**src/rtl/button_debouncer.sv**
```systemverilog
`default_nettype none
// ============================================================================
// Module      : button_debouncer
// Description : Synchronizes and debounces a raw button level; emits clean
//               level, one-cycle rise/fall pulses and an accepted-press count.
// Revision    : 1.0 - initial release
// ============================================================================
module button_debouncer #(
    parameter int STABLE_CYCLES = 4,
    parameter int CNT_WIDTH     = 16
) (
    input  logic       iclk,
    input  logic       irst,
    input  logic       iD,
    output logic       oLevel,
    output logic       oRise,
    output logic       oFall,
    output logic       oBusy,
    output logic [7:0] oCount
);

    typedef enum logic [1:0] {
        c_IDLE_LOW  = 2'd0,
        c_WAIT_HIGH = 2'd1,
        c_IDLE_HIGH = 2'd2,
        c_WAIT_LOW  = 2'd3
    } state_t;

    localparam logic [CNT_WIDTH-1:0] c_CNT_LAST = CNT_WIDTH'(STABLE_CYCLES - 1);
    localparam logic [CNT_WIDTH-1:0] c_CNT_ONE  = CNT_WIDTH'(1);
    localparam logic [CNT_WIDTH-1:0] c_CNT_ZERO = '0;

    logic                 r_s1;
    logic                 r_s2;
    state_t               r_state;
    state_t               w_state_nxt;
    logic [CNT_WIDTH-1:0] r_cnt;
    logic [CNT_WIDTH-1:0] w_cnt_nxt;
    logic                 r_level;
    logic                 w_level_nxt;
    logic                 r_rise;
    logic                 w_rise_nxt;
    logic                 r_fall;
    logic                 w_fall_nxt;
    logic [7:0]           r_count;
    logic [7:0]           w_count_nxt;

    // Two-flop synchronizer; only r_s2 feeds the qualifier.
    always_ff @(posedge iclk) begin
        if (irst) begin
            r_s1 <= 1'b0;
            r_s2 <= 1'b0;
        end else begin
            r_s1 <= iD;
            r_s2 <= r_s1;
        end
    end

    always_ff @(posedge iclk) begin
        if (irst) begin
            r_state <= c_IDLE_LOW;
            r_cnt   <= c_CNT_ZERO;
            r_level <= 1'b0;
            r_rise  <= 1'b0;
            r_fall  <= 1'b0;
            r_count <= 8'd0;
        end else begin
            r_state <= w_state_nxt;
            r_cnt   <= w_cnt_nxt;
            r_level <= w_level_nxt;
            r_rise  <= w_rise_nxt;
            r_fall  <= w_fall_nxt;
            r_count <= w_count_nxt;
        end
    end

    // Pulses default low so each one lasts exactly the acceptance cycle.
    always_comb begin
        w_state_nxt = r_state;
        w_cnt_nxt   = r_cnt;
        w_level_nxt = r_level;
        w_rise_nxt  = 1'b0;
        w_fall_nxt  = 1'b0;
        w_count_nxt = r_count;
        case (r_state)
            c_IDLE_LOW: begin
                if (r_s2) begin
                    w_state_nxt = c_WAIT_HIGH;
                    w_cnt_nxt   = c_CNT_ZERO;
                end
            end
            c_WAIT_HIGH: begin
                if (!r_s2) begin
                    w_state_nxt = c_IDLE_LOW;
                    w_cnt_nxt   = c_CNT_ZERO;
                end else if (r_cnt == c_CNT_LAST) begin
                    w_state_nxt = c_IDLE_HIGH;
                    w_level_nxt = 1'b1;
                    w_rise_nxt  = 1'b1;
                    w_count_nxt = r_count + 8'd1;
                end else begin
                    w_cnt_nxt   = r_cnt + c_CNT_ONE;
                end
            end
            c_IDLE_HIGH: begin
                if (!r_s2) begin
                    w_state_nxt = c_WAIT_LOW;
                    w_cnt_nxt   = c_CNT_ZERO;
                end
            end
            c_WAIT_LOW: begin
                if (r_s2) begin
                    w_state_nxt = c_IDLE_HIGH;
                    w_cnt_nxt   = c_CNT_ZERO;
                end else if (r_cnt == c_CNT_LAST) begin
                    w_state_nxt = c_IDLE_LOW;
                    w_level_nxt = 1'b0;
                    w_fall_nxt  = 1'b1;
                end else begin
                    w_cnt_nxt   = r_cnt + c_CNT_ONE;
                end
            end
            default: begin
                w_state_nxt = c_IDLE_LOW;
                w_cnt_nxt   = c_CNT_ZERO;
            end
        endcase
    end

    assign oLevel = r_level;
    assign oRise  = r_rise;
    assign oFall  = r_fall;
    assign oBusy  = (r_state == c_WAIT_HIGH) || (r_state == c_WAIT_LOW);
    assign oCount = r_count;

endmodule
`default_nettype wire

```
**config.mk**
```make
export PLATFORM = asap7
export DESIGN_NAME = button_debouncer
export DESIGN_NICKNAME = d
export VERILOG_FILES = /design/src/rtl/button_debouncer.sv
export SDC_FILE = /design/constraint.sdc
export NUM_CORES = 1
export LEC_CHECK = 0
export ABC_AREA = 0
export BUFFER_PORTS_ARGS = -buffer_cell BUFx2_ASAP7_75t_R
export CORE_UTILIZATION = 63
export CORNER = TC
export DETAILED_ROUTE_END_ITERATION = 7
export GPL_TIMING_DRIVEN = 0
export PLACE_DENSITY_LB_ADDON = 0.2
export SLEW_MARGIN = 10
export SYNTH_ARGS = -nofsm -noshare
export SYNTH_HDL_FRONTEND = slang
export SYNTH_SLANG_ARGS = --single-unit
```
**constraint.sdc**
```tcl
# times in ps, capacitances in fF
create_clock -name iclk -period 550 [get_ports iclk]
set_clock_uncertainty 5 [all_clocks]
set_input_delay 82.5 -clock iclk [delete_from_list [all_inputs] [get_ports iclk]]
set_output_delay 82.5 -clock iclk [all_outputs]
set_load 10 [all_outputs]
```
Yosys cells after proc, flatten, opt, wreduce, memory -nomap -nowiden
Index checks and enable logic that the tools add are counted.

storage, ports and cells
  input bits = 3
  logic and storage cells = 53
  register bits = 31
  output and inout port bits = 12

operators by class
  add/subtract/negate cells = 2
  mux-type cells = 19
  reduce and logical (&&, ||, !) cells = 9
  bitwise logic cells = 3
  eq/ne operators = 12

operators by type and width
  cell                                            count
  2-to-1 mux 16 bit                               5
  case mux 16 bit (4 select lines)                1
  adder 16 x 1 -> 16 bit, second input constant   1
  == test 16 x 2 -> 1 bit, second input constant  1
  2-to-1 mux 2 bit                                6
  inequality test 2 bit, second input constant    6
  adder 8 x 1 -> 8 bit, second input constant     1
  case mux 2 bit (4 select lines)                 1
  inequality test 3 bit, second input constant    2
  OR reduction 3 bit                              2
  2-to-1 mux 1 bit                                5
  AND reduction 5 bit                             1
  == test 2 bit, second input constant            2
  AND reduction 4 bit                             1
  NOT 1 bit                                       3
  AND reduction 3 bit                             1
  == test 2 x 1 -> 1 bit, second input constant   1
  zero test 2 bit                                 1
  case mux 1 bit (2 select lines)                 1
  AND reduction 2 bit                             1
  nonzero test 2 bit                              1
  logical OR 1 bit                                1

Longest topological paths before layout
Gate-level depths: netlist of run 1.

  word-level depth = 4
  mapped depth = 6
  mapped depth without buffers = 5

Worst setup path after synthesis of run 1
OpenSTA, ideal clock, no wires.

  kind = reg2reg
  start = register r_cnt[2]
  end = register r_cnt[10]
  period minus slack after synthesis = 297.3 ps
  cell stages (with the launch flop) = 6
  arrival = 275.2 ps
  path slack = 252.7 ps
  data required time = 527.8 ps
  library setup time = 17.2 ps
  path buffers = 0
  cell sequence = DFFHQNx1 > OR5x1 > OR4x1 > OR4x1 > XNOR2x2 > AND2x2

on the way
  longest elaborated chain between the ends = 4
  elaborated cells on any way between the ends = 6
  those cells by class = add/sub: 1; eq/ne: 1; mux: 4

ends and longest elaborated chain
  what                                                               line     source
  start, declared                                                    37       logic [CNT_WIDTH-1:0] r_cnt;
  start signal, assigned                                             62       r_cnt <= c_CNT_ZERO;
  start signal, assigned                                             69       r_cnt <= w_cnt_nxt;
  adder 16 x 1 -> 16 bit or == test 16 x 2 -> 1 bit (tied branches)  -
  2-to-1 mux 16 bit *                                                96, 115
  2-to-1 mux 16 bit (on tied branches)                               112, 93
  case mux 16 bit (4 select lines) *                                 85       case (r_state)

Mark *: on every way between the ends. The rest lies on a longest branch, timed or not.
A chain may end at the register's enable or synchronous reset.

Worst setup path in the final report of run 1
  start = register r_cnt[2]
  end = register r_cnt[11]

Same word-level chain as after synthesis.

==> results.toml, run 1 <==
[status]
status = "completed"

[drt]
routedWlPerCell_um = 1.608
drt-total-wl_um = 386
viasPerCell = 6.763
drc = 0
drt_first_pass_iters = 2
drtAntennaViolNets = 0
dr.first_iter.drc_count = 22
dr_total_vias = 1623

[timing]
timing.final.max_slew_violations = 0
tightest_slew_ps = 65.44
fin_crit_sh_pct = 57.51
setup_viol = 0
fin_tns_setup_ps = 0
max_clock_freq_mhz = 3161
hold_viol_final = 0
layout_setup_ws_ps = 233.7
rsz0062_at_grt = "no"
slew_headroom_pct = 79.55
period_needed_ps = 316.3

[synth]
yosys_warnings = 1
netlist_area_um2 = 22.57
synth.ff_latch_count = 31
synthTopCellsByCount = "DFFHQNx1, INVx1, OR3x1"
synth-seq-area-share_pct = 40.05
synth-async-reset-ratio_pct = 0
netlist_instances = 176
yosys.cell_count.top_type = "DFFHQNx1"
synth_top_cell_by_area = "DFFHQNx1"
synth.area.top_cells = "DFFHQNx1, INVx1, OR3x1"
syn_avg_cell_area_um2 = 0.1282
synth_fp_nets = 179
synth_top_area_share_pct = 40.05
synth_top_flop_cell = "DFFHQNx1"
yosysUniqueCellTypes = 26

[worst_setup_path]
crit_top_cell = "OR4x1"
worst_path_largest_cell_delay_ps = 78
path_cells = "OR5x1 -> OR4x1 -> OR4x1 -> OA211x2 -> AO21x2"
cp_max_fo = 7
r2r-start = "r_cnt[2]"
cpMaxStageDelayCell = "DFFHQNx1"
crit_start = "r_cnt[2]"
worstPathArrival_ps = 359
cp-end-kind = "flip-flop"
crit_required_ps = 592
startpoint_type = "flip-flop"
crit_type = "reg -> reg"

[placed_design]
portBuffers = 14
dp_hpwl_um = 295
preCtsSetupSlack_ps = 237.3
gp_congestion = 0.4834
place_area_um2 = 24.82

[power]
p_leak_uw = 0.02375
power_density_mw_per_mm2 = 4615
ir_worst_vdd_mv = 1.395

[worst_hold_path]
min_from = "iD"
hp-class = "in -> reg"

[cts]
cts.path.max_buffers = 2
htreeDepth = 2
clk_pin_slew_worst_paths_ps = 31
clock_sinks = 31
post-cts-setup-buffers = 0
root_buffer = "BUFx2"
ctsHoldBuffers = 0
cts_made_buffers = 5
clock_latency_ps = 51
cts_tree = "done"
postCtsResizedCells = 0

[global_route]
grt_first_pass_wirelength_um = 657
grt_pass1_vias = 1569
overflow = 0
grt_max_degree = 11
track_usage_pct = 7.700

[die]
pin_count = 15
die_y_um = 7.985
coreArea_um2 = 33.68
fp.dieW_um = 7.985
rows = 21
die-area_um2 = 63.76
initial_core_util_pct = 67.01

[finish]
nets = 200
n_antenna_cell = 0
final_area_um2 = 25.57
area_delta_synth_final_pct = 13.31
drive_gt1_share_pct = 27.78
fin_util_pct = 75.93

[run]
maxCapViolCount = 0
[cell families (layout without fill, tap and decap cells)]
logic type                after synthesis  count (layout)  synth area share (%)
and+or+nand+nor                        73              73                 32.30
buffers and inverters                  33              55                 7.364
AOI/OAI and AO/OA                      33              33                 16.02
xor gates and xnor gates                6               6                 4.264
DFF                                    31              31                 40.05
[worst paths after layout]
check	end	depth (start not counted)	slack, ps
min reg2reg	r_s2	1	44
max reg2reg	r_cnt[11]	5	234
min	r_s1	2	40
max	r_cnt[11]	5	234
[routing by layer]
metal  wire length [µm]  global-route usage, %  vias up
M1                    -                      -      657
M2                  144                  16.01      853
M3                  198                  16.57       97
M4                   32                  2.281       16
M5                   11                  2.457        0
M6                    0                      0        0
M7                    0                      0        -
[cell type report]
| cell class | instances | area [µm²] |
|---|---|---|
| flip-flops and latches | 31 | 9.040 |
| clock inverters | 1 | 0.07290 |
| plain buffers | 5 | 0.4374 |
| clock buffers | 7 | 0.6853 |
| repair buffers | 14 | 1.021 |
| well taps | 42 | 1.225 |
| multi-input cells | 112 | 11.87 |
| inverters | 28 | 1.225 |
| fillers | 171 | 8.106 |
[worst max-delay path, delay by kind of cell (launching register included)]
family | cells | cell delay (ps)
flip-flops | 1 | 78
AO/OA/AOI/OAI | 2 | 61
AND/OR/NAND/NOR | 3 | 169
[placed cells by master (no fill, tap or decap), types with 6 or more instances in the layout]
master	count
AND2x2	7
OAI21x1	6
OR5x1	8
OR3x1	13
NOR2x1	6
OA211x2	7
DFFHQNx1	31
AOI21x1	6
NAND2x1	10
INVx1	28
AO21x1	8
OR4x1	8
BUFx2	23
[report_power, final]
group | switching [µW] | leakage, µW | internal (µW)
Combinational | 4.53 | 0.0161 | 2.38
Clock | 23.1 | 0.000861 | 20.9
Sequential | 0.400 | 0.00680 | 66.7
Total | 28.0 | 0.0237 | 90.0
[stage by stage]
step	hold slack, ps	power [µW]	cells
CTS	40.12	118.4	240
global route	37.22	120.5	240
detailed placement	44.25	76.94	232
global placement	44.24	76.85	232
floorplan	43.86	75.66	176
finish	40.37	118.0	240
[flip-flops by register name, summed over array words and instances (netlist names)]
signal	cells
r_cnt	16
oCount	8
r_state	2
oFall	1
oLevel	1
oRise	1
r_s1	1
r_s2	1
(Power assumes the default switching activity.)
==> run 2: changes to the inputs <==
CORE_UTILIZATION = 59   (was 63)
clock period = 300 ps   (was 550 ps; I/O delays follow)
==> results.toml, run 2 (same netlist as run 1, synthesis figures left out) <==
[status]
status = "complete, but fails checks"
violations = "negative setup slack"

[worst_hold_path]
hp-class = "in -> reg"
whs_path_depth = 3
worstHoldEndpoint = "r_cnt[13]"
min_from = "irst"

[worst_setup_path]
rr_worst_depth = 5
r2r_setup_slack_ps = -1
worst_path_largest_cell_delay_ps = 71
reg2reg_to = "r_cnt[10]"
cp-end-kind = "flip-flop"
r2r-start = "r_cnt[4]"
startpoint_type = "flip-flop"
crit_top_cell = "OR4x1"
crit_start = "r_cnt[4]"
cp_max_fo = 7
crit_required_ps = 335
worstPathArrival_ps = 336
path_cells = "OR5x1 -> OR4x1 -> OR4x1 -> XNOR2x2 -> AND2x2"
cpMaxStageDelayCell = "DFFHQNx1"
crit_type = "reg -> reg"

[placed_design]
placedCellCount = 234
portBuffers = 14
gp_congestion = 0.4795
dp_hpwl_um = 289.3

[cts]
clk_pin_slew_worst_paths_ps = 29
cts_tree = "done"
root_buffer = "BUFx2"
cts.path.max_buffers = 2
cts_made_buffers = 5
htreeDepth = 2
clock_sinks = 31
clock_latency_ps = 52

[drt]
drt_first_pass_iters = 2
dr.first_iter.drc_count = 26
drtAntennaViolNets = 0
drt-total-wl_um = 396
wl_m3_um = 203
routedWlPerCell_um = 1.590
drt-m2-wl_um = 148
dr_total_vias = 1696
viasPerCell = 6.811
m4_length_um = 34
drc = 0

[power]
clkPwrFrac_pct = 37.4
p_switching_uw = 52.20
swShare_pct = 24.03
p_leak_uw = 0.02512
power_density_mw_per_mm2 = 8278
internal_power_uw = 165.0
ir_worst_vdd_mv = 2.361
seq_power_share_pct = 56.6
combPwrFrac_pct = 5.9

[timing]
slew_headroom_pct = 79.67
hold_viol_final = 0
layout_setup_ws_ps = -1.043
tightest_slew_ps = 65.04
period_needed_ps = 301.0
fin_tns_setup_ps = -1.880
rsz0062_at_grt = "yes"
max_clock_freq_mhz = 3322
setup_viol = 2
fin_crit_sh_pct = 100.3
timing.final.max_slew_violations = 0

[finish]
n_antenna_cell = 0
nets = 207
fin_util_pct = 71.77
largest_reg_flops = 16
drive_gt1_share_pct = 30.73
instances_no_fill = 249
layout_common_cells = "DFFHQNx1, INVx1, BUFx2"
regMostFlops = "r_cnt"
layout_commonest_cell = "DFFHQNx1"
area_delta_synth_final_pct = 16.28

[die]
initial_core_util_pct = 61.72
coreArea_um2 = 36.57
pin_count = 15
die-area_um2 = 66.98
fp.dieW_um = 8.184
rows = 22
die_y_um = 8.184

[global_route]
grt_max_degree = 11
overflow = 0
grt_pass1_vias = 1542
track_usage_pct = 7.801
grt_first_pass_wirelength_um = 668

[run]
maxCapViolCount = 0
run 2: changes by cell type in the layout (fill, tap and decap cells not counted), sizes merged:
cell,change
BUF,+7
run 2: power groups by stage:
stage	clock network, µW	registers [µW]	logic (µW)
2_1_floorplan	0	128	10.3
4_1_cts	82.0	123	12.7
3_3_place_gp	0	128	12.5
5_1_grt	85.6	123	13.5
3_5_place_dp	0	128	12.6
6_report	81.3	123	12.9
run 2: worst max-delay path by stage:
stage                            to  depth (start not counted)
after floorplan           r_cnt[10]                          5
after global placement    r_cnt[10]                          5
after detailed placement  r_cnt[10]                          5
after CTS                 r_cnt[10]                          6
after global routing      r_cnt[10]                          5
final                     r_cnt[10]                          5
run 2: timing repair:
action / in CTS / in global routing
setup buffers: 5 / 1
pin swaps: 4 / 4
hold endpoints to repair: 0 / 1
resized for setup: 1 / 0
hold buffers: 0 / 1
cloned: 0 / 0
endpoints found under the setup margin: 6 / 6
run 2: through the flow:
step,power (µW),hold WS (ps),area [µm²],setup slack (ps)
after global routing,222.0,14.59,26.24,-5.889
after CTS,217.7,0.4717,26.08,-2.915
after floorplan,138.7,43.86,22.57,2.659
final,217.3,16.33,26.24,-1.043
after global placement,140.9,44.66,24.87,-9.314
after detailed placement,141.0,44.67,24.87,-13.38
run 2: layout make-up:
type	count	area [µm²]
Clock inverter	1	0.07290
Tap cell	44	1.283
Buffer	5	0.4374
Clock buffer	7	0.6853
Timing Repair Buffer	21	1.618
Multi-Input combinational cell	112	11.88
Inverter	28	1.225
Sequential cell	31	9.040
Fill cell	175	10.32
run 2: routing by layer:
metal	share of wire (%)	vias up	track usage [%]
M5	2.5	0	2.577
M4	8.6	23	3.071
M7	0	-	0
M2	37	910	17.13
M1	-	671	-
M6	0	0	0
M3	51	92	15.44
run 2: critical path, delay by kind of cell (launching register included):
family / cells / cell delay (ps)
xor gates and xnor gates: 1 / 32
DFF: 1 / 71
and+or+nand+nor: 4 / 180
==> run 3: changes to the inputs <==
RECOVER_POWER = 50   (was not set)
==> results.toml, run 3 (same netlist as run 1, synthesis figures left out) <==
[worst_setup_path]
crit_required_ps = 335
crit_type = "reg -> reg"
crit_top_cell = "OR4x1"
cp_max_fo = 7
path_buf_inv = 0
cp_top_family = "simple AND/OR/NAND/NOR gates"
worstPathArrival_ps = 336
startpoint_type = "flip-flop"
crit_start = "r_cnt[4]"
worst_path_largest_cell_delay_ps = 71
cpMaxStageDelayCell = "DFFHQNx1"
path_cells = "OR5x1 -> OR4x1 -> OR4x1 -> XNOR2x2 -> AND2x2"
r2r-start = "r_cnt[4]"
cp-end-kind = "flip-flop"

[die]
coreArea_um2 = 36.57
die-area_um2 = 66.98
die_y_um = 8.184
fp.dieW_um = 8.184
pin_count = 15
rows = 22
initial_core_util_pct = 61.72

[cts]
root_buffer = "BUFx2"
cts_tree = "done"
htreeDepth = 2
clock_sinks = 31
clk_pin_slew_worst_paths_ps = 29
cts_made_buffers = 5
cts.path.max_buffers = 2
clock_latency_ps = 52

[finish]
drive_gt1_share_pct = 30.73
layout_common_cells = "DFFHQNx1, INVx1, BUFx2"
instances_no_fill = 249
nets = 207
final_area_um2 = 26.19
largest_reg_flops = 16
area_delta_synth_final_pct = 16.02
layout_commonest_cell = "DFFHQNx1"
regMostFlops = "r_cnt"
n_antenna_cell = 0
seq_area_um2 = 9.040
multi_input_area_um2 = 11.88
fillers = 175

[timing]
setup_viol = 2
fin_crit_sh_pct = 100.3
timing.hold.ws_ps = 16.33
fin_tns_setup_ps = -1.880
layout_setup_ws_ps = -1.043
rsz0062_at_grt = "yes"
timing.final.max_slew_violations = 0
tightest_slew_ps = 65.04
max_clock_freq_mhz = 3322
period_needed_ps = 301.0
hold_viol_final = 0
slew_headroom_pct = 79.67

[drt]
dr_total_vias = 1696
viasPerCell = 6.811
drt-m2-wl_um = 148
routedWlPerCell_um = 1.590
drtAntennaViolNets = 0
drt_first_pass_iters = 2
dr.first_iter.drc_count = 26
drt-total-wl_um = 396
m4_length_um = 34
drc = 0
wl_m3_um = 203

[global_route]
grt_max_degree = 11
grt_first_pass_wirelength_um = 668
track_usage_pct = 7.801
grt_pass1_vias = 1542
overflow = 0

[run]
maxCapViolCount = 0

[worst_hold_path]
hp-class = "in -> reg"
min_from = "irst"

[status]
violations = "negative setup slack"
status = "complete, but fails checks"

[placed_design]
placedCellCount = 234
place_area_um2 = 24.87
dp_hpwl_um = 289.3
portBuffers = 14
gp_congestion = 0.4795

[power]
power_density_mw_per_mm2 = 8295
p_leak_uw = 0.02488
ir_worst_vdd_mv = 2.360
p_total_uw = 217.2
run 3: cell count changes in the layout (fill, tap and decap cells not counted):
cell and change:
BUFx4 +1, BUFx6f -1, BUFx3 -1, BUFx2 +1
run 3: what timing repair did:
| action | CTS | global route |
|---|---|---|
| resized for setup | 1 | 0 |
| hold buffers | 0 | 1 |
| endpoints found under the hold margin | 0 | 1 |
| setup buffers | 5 | 1 |
| setup endpoints to repair | 6 | 6 |
| pin swaps | 4 | 4 |
run 3: through the flow:
stage | utilization [%] | worst slack, ps
after global routing | 71.61 | -5.889
after CTS | 71.33 | -2.915
after detailed placement | 68.02 | -13.38
after floorplan | - | 2.659
after global placement | 68.02 | -9.314
final | 71.61 | -1.043
run 3: routing by layer:
layer	track usage (%)	vias to the layer above	part of all wire, %
M1	-	671	-
M2	17.13	910	37
M3	15.44	92	51
M4	3.071	23	8.6
M5	2.577	0	2.5
M6	0	0	0
M7	0	-	0
run 3: report_power, final:
| part | total, µW | internal (µW) | switching, µW | leakage, µW |
|---|---|---|---|---|
| Sequential | 123 | 122 | 0.721 | 0.00680 |
| Clock | 81.3 | 38.2 | 43.2 | 0.000861 |
| Combinational | 12.9 | 4.54 | 8.31 | 0.0172 |
run 3: path summary, 6_finish.rpt:
| path | endpoint | slack [ps] | depth (start not counted) |
|---|---|---|---|
| worst min register to register | r_s2 | 44 | 1 |
| worst max register to register | r_cnt[10] | -1 | 5 |
| worst max-delay path | r_cnt[10] | -1 | 5 |
| worst min-delay path | r_cnt[13] | 16 | 3 |
run 3: area by class of cell:
cell class                      count  share of cell area (%)
Sequential cell                    31                   34.52
Multi-Input combinational cell    112                   45.38
Inverter                           28                   4.677
Tap cell                           44                   4.900
Clock inverter                      1                  0.2784
Clock buffer                        7                   2.617
Timing Repair Buffer               21                   6.125
Buffer                              5                   1.503
run 3: worst min-delay path, stage by stage:
cell,delay [ps]
BUFx2,16
OR5x1,21
OAI21x1,8
